<file path="config.mk">
export PLATFORM = ihp-sg13g2
export DESIGN_NAME = uart_tx_fifo
export DESIGN_NICKNAME = d
export VERILOG_FILES = /design/src/rtl/uart_tx_fifo.sv
export SDC_FILE = /design/constraint.sdc
export NUM_CORES = 1
export LEC_CHECK = 0
export BUFFER_PORTS_ARGS = -buffer_cell sg13g2_buf_2
export CORE_ASPECT_RATIO = 1.25
export CORE_MARGIN = 24
export CORE_UTILIZATION = 65
export CTS_CLUSTER_SIZE = 8
export DETAILED_ROUTE_END_ITERATION = 6
export PLACE_DENSITY = 0.89
export SKIP_LAST_GASP = 1
export SLEW_MARGIN = 20
export SYNTH_ARGS = -nofsm -noshare
export SYNTH_HDL_FRONTEND = slang
export SYNTH_SLANG_ARGS = --single-unit
</file>
<file path="constraint.sdc">
create_clock -name sys_clk -period 3.6 [get_ports sys_clk]
set_input_delay 1.08 -clock sys_clk [delete_from_list [all_inputs] [get_ports sys_clk]]
set_output_delay 1.08 -clock sys_clk [all_outputs]
set_load 0.01 [all_outputs]
</file>
<file path="src/rtl/uart_tx_fifo.sv">
// Show-ahead byte FIFO between the I2C read path and the UART transmitter.
// Head entry is presented on rd_data; status flags are registered from next-state usedw.
module uart_tx_fifo #(
  parameter int unsigned DATA_W    = 8,
  parameter int unsigned ADDR_W    = 4,
  parameter int unsigned AFULL_LVL = 12
) (
  input  logic              sys_clk,
  input  logic              sys_rst_n,
  input  logic              wr_req,
  input  logic [DATA_W-1:0] wr_data,
  input  logic              rd_req,
  output logic [DATA_W-1:0] rd_data,
  output logic              data_en,
  output logic              empty,
  output logic              full,
  output logic              almost_full,
  output logic [ADDR_W:0]   usedw,
  output logic              ovf_err,
  output logic              udf_err,
  input  logic              clr_err
);

  localparam int unsigned  DEPTH     = 1 << ADDR_W;
  localparam int unsigned  CNT_W     = ADDR_W + 1;
  localparam logic [ADDR_W:0] DEPTH_CNT = CNT_W'(DEPTH);
  localparam logic [ADDR_W:0] AFULL_CNT = CNT_W'(AFULL_LVL);

  logic [DATA_W-1:0] mem_q [DEPTH];

  logic [ADDR_W-1:0] wr_ptr_q, wr_ptr_d;
  logic [ADDR_W-1:0] rd_ptr_q, rd_ptr_d;
  logic [ADDR_W:0]   usedw_q,  usedw_d;
  logic              empty_q,  empty_d;
  logic              full_q,   full_d;
  logic              afull_q,  afull_d;
  logic              ovf_q,    ovf_d;
  logic              udf_q,    udf_d;
  logic              wr_ok,    rd_ok;

  // Acceptance, pointer/count update and status decode from the next count.
  always_comb begin
    wr_ok    = wr_req && (!full_q || rd_req);
    rd_ok    = rd_req && !empty_q;
    wr_ptr_d = wr_ptr_q;
    rd_ptr_d = rd_ptr_q;
    usedw_d  = usedw_q;
    ovf_d    = ovf_q;
    udf_d    = udf_q;

    if (wr_ok) wr_ptr_d = wr_ptr_q + ADDR_W'(1);
    if (rd_ok) rd_ptr_d = rd_ptr_q + ADDR_W'(1);

    case ({wr_ok, rd_ok})
      2'b10:   usedw_d = usedw_q + CNT_W'(1);
      2'b01:   usedw_d = usedw_q - CNT_W'(1);
      default: usedw_d = usedw_q;
    endcase

    empty_d = (usedw_d == '0);
    full_d  = (usedw_d == DEPTH_CNT);
    afull_d = (usedw_d >= AFULL_CNT);

    // Clear first so a same-cycle error event wins.
    if (clr_err) begin
      ovf_d = 1'b0;
      udf_d = 1'b0;
    end
    if (wr_req && !wr_ok)   ovf_d = 1'b1;
    if (rd_req && empty_q)  udf_d = 1'b1;
  end

  always_ff @(posedge sys_clk or negedge sys_rst_n) begin
    if (!sys_rst_n) begin
      wr_ptr_q <= '0;
      rd_ptr_q <= '0;
      usedw_q  <= '0;
      empty_q  <= 1'b1;
      full_q   <= 1'b0;
      afull_q  <= 1'b0;
      ovf_q    <= 1'b0;
      udf_q    <= 1'b0;
    end else begin
      wr_ptr_q <= wr_ptr_d;
      rd_ptr_q <= rd_ptr_d;
      usedw_q  <= usedw_d;
      empty_q  <= empty_d;
      full_q   <= full_d;
      afull_q  <= afull_d;
      ovf_q    <= ovf_d;
      udf_q    <= udf_d;
    end
  end

  // Storage array is intentionally not reset.
  always_ff @(posedge sys_clk) begin
    if (wr_ok) mem_q[wr_ptr_q] <= wr_data;
  end

  assign rd_data     = empty_q ? '0 : mem_q[rd_ptr_q];
  assign data_en     = !empty_q;
  assign empty       = empty_q;
  assign full        = full_q;
  assign almost_full = afull_q;
  assign usedw       = usedw_q;
  assign ovf_err     = ovf_q;
  assign udf_err     = udf_q;

endmodule

</file>
==> results of run 1 <==
-- state kept, by name, indices dropped and copies added, names as in the netlist --
signal	cells
empty	1
wr_ptr_q	4
rd_ptr_q	4
ovf_err	1
usedw	5
almost_full	1
udf_err	1
mem_q	128
full	1
-- stage by stage --
step	util [%]	area, um^2	worst slack, ns	hold slack (ns)
after floorplan	-	13400	1.53	0.263
after global placement	71.9	13500	1.14	0.275
after detailed placement	71.9	13500	1.09	0.290
after CTS	80.4	15000	0.682	0.313
after global routing	80.4	15000	0.570	0.323
final	80.4	15000	0.651	0.310
-- where the power goes --
group	total [mW]	switching, mW	internal [mW]
registers	3.59	0.343	3.25
logic	1.88	0.838	1.05
clock network	1.92	0.590	1.33
-- worst max-delay path, stage by stage (launching register included) --
cell and delay, ns:
dfrbpq_1 0.29, buf_1 0.31, buf_1 0.33, mux4_1 0.18
a21oi_1 0.09, o21ai_1 0.16, buf_2 0.14
-- worst paths after layout --
path,startpoint,end,slack [ns]
setup / recovery,rd_ptr_q[1],rd_data[6],0.65
hold / removal,ovf_err,ovf_err,0.31
setup reg to reg,full,mem_q[14][0],2.02
hold reg to reg,ovf_err,ovf_err,0.31
max in group asynchronous,sys_rst_n,wr_ptr_q[2],2.14
min in group asynchronous,sys_rst_n,full,0.95
-- layout make-up --
cell class	instances	area (um^2)
multi-input cells	302	4810
inverters	9	49.0
clock inverters	14	76.2
clock buffers	49	1500
fillers	579	3680
repair buffers	65	528
flip-flops and latches	146	7150
tie cells	128	929
-- kinds of logic after synthesis --
group                     synth area share [%]
and+or+nand+nor                           5.54
DFF                                       57.2
xor gates and xnor gates                  1.74
other                                   0.0580
buffers and inverters                     4.35
AOI/OAI and AO/OA                         2.82
muxes                                     28.3
-- metal layers --
metal / GRT usage [%] / routed length [um] / up-vias
Metal5: 0 / 11 / -
Metal1: - / - / 2223
Metal2: 25.6 / 13000 / 2255
Metal3: 13.3 / 9650 / 231
Metal4: 1.23 / 2040 / 8
-- placed cells by master, fill, tap and decap left out, drive strengths merged, types with 3 or more instances in the layout --
cell,instances
xnor2,11
xor2,4
mux2,145
o21ai,11
nand2b,7
mux4,24
nor2,27
a22oi,11
a21oi,12
nand3,3
tiehi,128
inv,23
nor2b,6
and2,7
nand2,15
buf,114
nor3,11
dfrbpq,146
==> impl_results.md, run 1 <==
* Peak VDD IR at 6350 uV
* DIE AREA at 0.0350 mm^2
* LEAKAGE at between 300 and 400 nW
* Vias at roughly 4700
* Pwr/cell area at 491 mW/mm^2
* WP data arrival at ~1.9 ns
* Net count, final at about 710
* Residual DRC count at 0
* RSZ-0062 raised after global routing: false
* First-pass GRT wire length at 37600 um
* Fin. Hold Viols at 0
* Well Taps at 0
* Dpl cells at 650
* Distinct cells, synth at 29
* Fmax achieved at ~340 MHz
* Worst path required time at 2.52 ns
* Gate Count Post-Synth at 509
* Overall Power at 7.39 mW
* Ys Warns at 1
* Number of buffers created by CTS at 49
* CTS tree: built
* Mapped Avg Cell Area at 24.6 um^2
* Period utilization at about four fifths
* Port-buffer cells at 31
* GRT Residual Overflow at 0
* Num rows at 40
* Synth top area cells: dfrbpq_1 (57%), mux2_1 (21%), mux4_1 (7.3%), nor2_1 (1.6%), buf_2 (1.4%)
* Actual slew at the worst max-slew pin at between 0.6 and 0.7 ns
* Max cap viols at 0
* Initial Util at approximately 67%
* Post-synthesis sequential area ratio at 57.2%
* Post-CTS setup buffer count at 0
* Finished Layout Cells at 713
* GPL Wtd Cong at 0.503
* Pins over their fanout limit at 1
* Outcome: finished, violations left
* Max H-tree Level at 5
* Cell depth of the worst hold path at 2
* Yosys top cell by area: dfrbpq_1
* Hold crit path type: reg2reg
* Wire length after detailed routing at roughly 25000 um
* Worst skew pair latency at around 0.37 ns
* Number of hold buffers added after cts at 0
* Total track usage at 9.72%
* Vias per cell at 6.62
* # clock sinks at 146
* Most used DFF post-synth: dfrbpq_1
* DR pass1 iterations at 5
* CTS root buf: buf_8
* Routed Antenna Nets at 0
* CP Launch Type: flip-flop
* Iter 0 DRT Violations at 295
* Die height at 203 um
* N_diodes at 0
* Worst-path fanout max at 8
* Slew Limit Fails at 0
* Yosys reg bits at 146
* Syn-to-layout area delta at 20.3%
* Wire per inst at 34.6 um
* Initial antenna violation count at 0
* Most frequent cell after synthesis: dfrbpq_1
* Largest net degree at the start of global routing at 17
* Clock tree buffer depth at 3
* Setup CP Type: reg2out
* Post-synth top area share at 57.2%
* Critical Path End Type: output port
* Setup TNS at 0 ns
* Die width at 172 um
* Final Setup Violations at 0
* Max transition margin at between 70% and 80%
* Clock slew at reported path FFs at 0.03 ns
* I/O Pins at 32
* Core footprint at between 0.015 and 0.02 mm^2
* Cell area after synthesis at 0.0125 mm^2
* CTS resizes at 0
* Post-Route Skew at 0.0117 ns
* Violated checks: fanout limit
* R2r worst-path depth at 4
* Post-layout minimum cycle time at 2.95 ns
* Share of cells above drive strength 1 at a little under an eighth
* HPWL after DPL at around 15000 um
* Vias in the first global route at around 4800
* Commonest cells in the netlist: dfrbpq_1 (146), mux2_1 (145), nor2_1 (27), mux4_1 (24), buf_1 (22)
No activity file was read; power rests on OpenSTA's default activity.
==> run 2: changes to the inputs <==
--- a/config.mk
+++ b/config.mk
@@ -8,10 +8,10 @@
 export BUFFER_PORTS_ARGS = -buffer_cell sg13g2_buf_2
 export CORE_ASPECT_RATIO = 1.25
 export CORE_MARGIN = 24
-export CORE_UTILIZATION = 65
+export CORE_UTILIZATION = 54
 export CTS_CLUSTER_SIZE = 8
 export DETAILED_ROUTE_END_ITERATION = 6
-export PLACE_DENSITY = 0.89
+export PLACE_DENSITY = 0.79
 export SKIP_LAST_GASP = 1
 export SLEW_MARGIN = 20
 export SYNTH_ARGS = -nofsm -noshare
==> constraint.sdc (replaced) <==
create_clock -name sys_clk -period 2.4 [get_ports sys_clk]
set_input_delay 0.72 -clock sys_clk [delete_from_list [all_inputs] [get_ports sys_clk]]
set_output_delay 0.72 -clock sys_clk [all_outputs]
set_load 0.01 [all_outputs]
==> run 2 against run 1 <==
  * The run still ends with fanout limit unresolved
  * First-iteration DRC count down 39%
  * Sequential power increased by 48%
  * Global-route usage shrank 2.2 points
  * Die area increased by 15%
  * Core utilization fell by 13 points
  * Wire length fell by 11%
  * Via count is 8.9% lower
  * Combinational power grew 48%
  * Count of clock-buffer cells in the layout unchanged
  * Design area rose by 1.2%
  * Sequential cell count unchanged
  * Largest power group unchanged
==> impl_results.md, run 2 (synthesis gave the netlist of run 1 again) <==
* Outcome: finished, violations left
* Violated checks: fanout limit
* Initial antenna violation count at 0
* Sequential power share at 48.7%
* Critical path, cell by cell: buf_8 > buf_2 > buf_2 > mux4_1 > a21oi_1 > o21ai_1 > buf_2
* Period utilization at 98.2%
* GRT Residual Overflow at 0
* Int Power at 8.48 mW
* WP data arrival at 1.64 ns
* Hold crit path type: reg2reg
* Fill cells at 968
* HPWL after DPL at roughly 16000 um
* Worst skew pair latency at between 0.3 and 0.4 ns
* GPL Wtd Cong at 0.491
* Largest Register: mem_q
* Clock slew at reported path FFs at 0.03 ns
* Initial Util at between 50% and 60%
* CTS tree: built
* Number of hold buffers added after cts at 0
* Reg-to-Reg Start: full
* Fin. Hold Viols at 0
* Post-layout minimum cycle time at 2.36 ns
* LEAKAGE at between 500 and 600 nW
* Net count, final at 729
* Clock tree buffer depth at 3
* Core footprint at between 0.02 and 0.025 mm^2
* Comb power frac at 25.4%
* Max cap viols at 0
* CP max-delay cell: dfrbpq_2
* NetSw at 2.48 mW
* Iter 0 DRT Violations at 179
* Critical Path End Type: output port
* Total track usage at 7.56%
* Wl on Metal2 at 12900 um
* Number of buffers created by CTS at 49
* I/O Pins at 32
* Actual slew at the worst max-slew pin at 0.679 ns
* First-pass GRT wire length at 33900 um
* N_diodes at 0
* Routed Antenna Nets at 0
* Worst hold path startpoint: rd_ptr_q[3]
* Clock power share at 26.0%
* Commonest non-fill, non-tap cells in the layout: mux2_1 (145), dfrbpq_1 (145), tiehi (128), buf_2 (40), buf_1 (36)
* Fmax achieved at between 400 and 500 MHz
* Vias per cell at 5.90
* Max transition margin at 72.9%
* Syn-to-layout area delta at 21.7%
* Wire per inst at slightly above 30 um
* Setup CP Type: reg2out
* Slew Limit Fails at 0
* Vias in the first global route at 4689
* Largest net degree at the start of global routing at 17
* Share of cells above drive strength 1 at 13.5%
* Pwr/cell area at 719 mW/mm^2
* Vias at 4296
* CP Launch Type: flip-flop
* Final core area utilization at 67.4%
* DIE AREA at 0.0402 mm^2
* Metal3 wire length at 8670 um
* Die width at ~180 um
* # clock sinks at 146
* Peak VDD IR at 9780 uV
* Wire length after detailed routing at 22000 um
* Post-CTS setup buffer count at 0
* Sw Ratio at 22.6%
* Worst setup path startpoint: rd_ptr_q[1]
* Setup TNS at 0 ns
* Well Taps at 0
* Max reg flops at ~130
* Worst-path fanout max at 8
* CTS resizes at 5
* DR pass1 iterations at 4
* RSZ-0062 raised after global routing: true
* Port-buffer cells at 31
* Die height at around 220 um
* Overall Power at between 10 and 15 mW
* Slowest stage delay, CP at between 0.2 and 0.3 ns
* Num rows at 44
* Most used cell, CP: buf_2
* Post-Route Skew at 0.0118 ns
* DR WL Metal4 at 347 um
* Worst path required time at 1.68 ns
* Max H-tree Level at 5
* CTS root buf: buf_8
* Final Setup Violations at 0
* Residual DRC count at 0
* Pins over their fanout limit at 1
run 2: changes by cell type in the layout (fill, tap and decap cells not counted):
cell      previous run  this run
buf_1               34        36
buf_2               31        40
buf_4                0         2
buf_8               33        35
dfrbpq_1           146       145
dfrbpq_2             0         1
nor3_1              10         9
nor3_2               1         2
run 2: critical path, delay by kind of cell (launching register included):
kind	cells	cell delay (ns)
mux	1	0.14
flops	1	0.27
buf+inv	4	0.60
compound gates	2	0.25
run 2: per-layer routing:
| metal | GRT usage, % | part of all wire [%] | vias up |
|---|---|---|---|
| Metal3 | 10.8 | 39 | 66 |
| Metal5 | 0 | 0 | - |
| Metal2 | 20.3 | 59 | 1996 |
| Metal1 | - | - | 2234 |
| Metal4 | 0.0884 | 1.6 | 0 |
run 2: final timing paths:
| kind | endpoint | slack, ns | cells past startpoint |
|---|---|---|---|
| max reg2reg | mem_q[15][2] | 0.83 | 5 |
| max in group asynchronous | udf_err | 1.32 | 3 |
| min | rd_ptr_q[3] | 0.29 | 1 |
| max | rd_data[1] | 0.04 | 7 |
| min in group asynchronous | full | 0.61 | 1 |
| min reg2reg | rd_ptr_q[3] | 0.29 | 1 |
run 2: stage by stage:
| step | std cells | setup WS [ns] | hold WS [ns] | instance area, um^2 |
|---|---|---|---|---|
| after detailed placement | 665 | 0.218 | 0.276 | 13600 |
| after global placement | 665 | 0.291 | 0.276 | 13600 |
| after floorplan | 636 | 0.692 | 0.263 | 13400 |
| final | 728 | 0.0420 | 0.285 | 15200 |
| after CTS | 728 | 0.0337 | 0.286 | 15200 |
| after global routing | 728 | -0.0134 | 0.300 | 15200 |
run 2: area by class of cell:
class | count | area (um^2) | area share, %
inverter | 9 | 49.0 | 0.322
clock inverter | 14 | 76.2 | 0.500
multi-input combinational | 302 | 4820 | 31.6
sequential | 146 | 7150 | 47.0
tie | 128 | 929 | 6.10
clock buffer | 49 | 1500 | 9.88
timing repair buffer | 80 | 700 | 4.60
run 2: power groups by stage:
stage	clock (mW)	sequential [mW]	combinational [mW]
2_1_floorplan	0	5.16	2.12
3_3_place_gp	0	5.30	2.68
3_5_place_dp	0	5.35	2.73
4_1_cts	2.87	5.33	2.77
5_1_grt	2.99	5.42	2.98
6_report	2.84	5.33	2.78
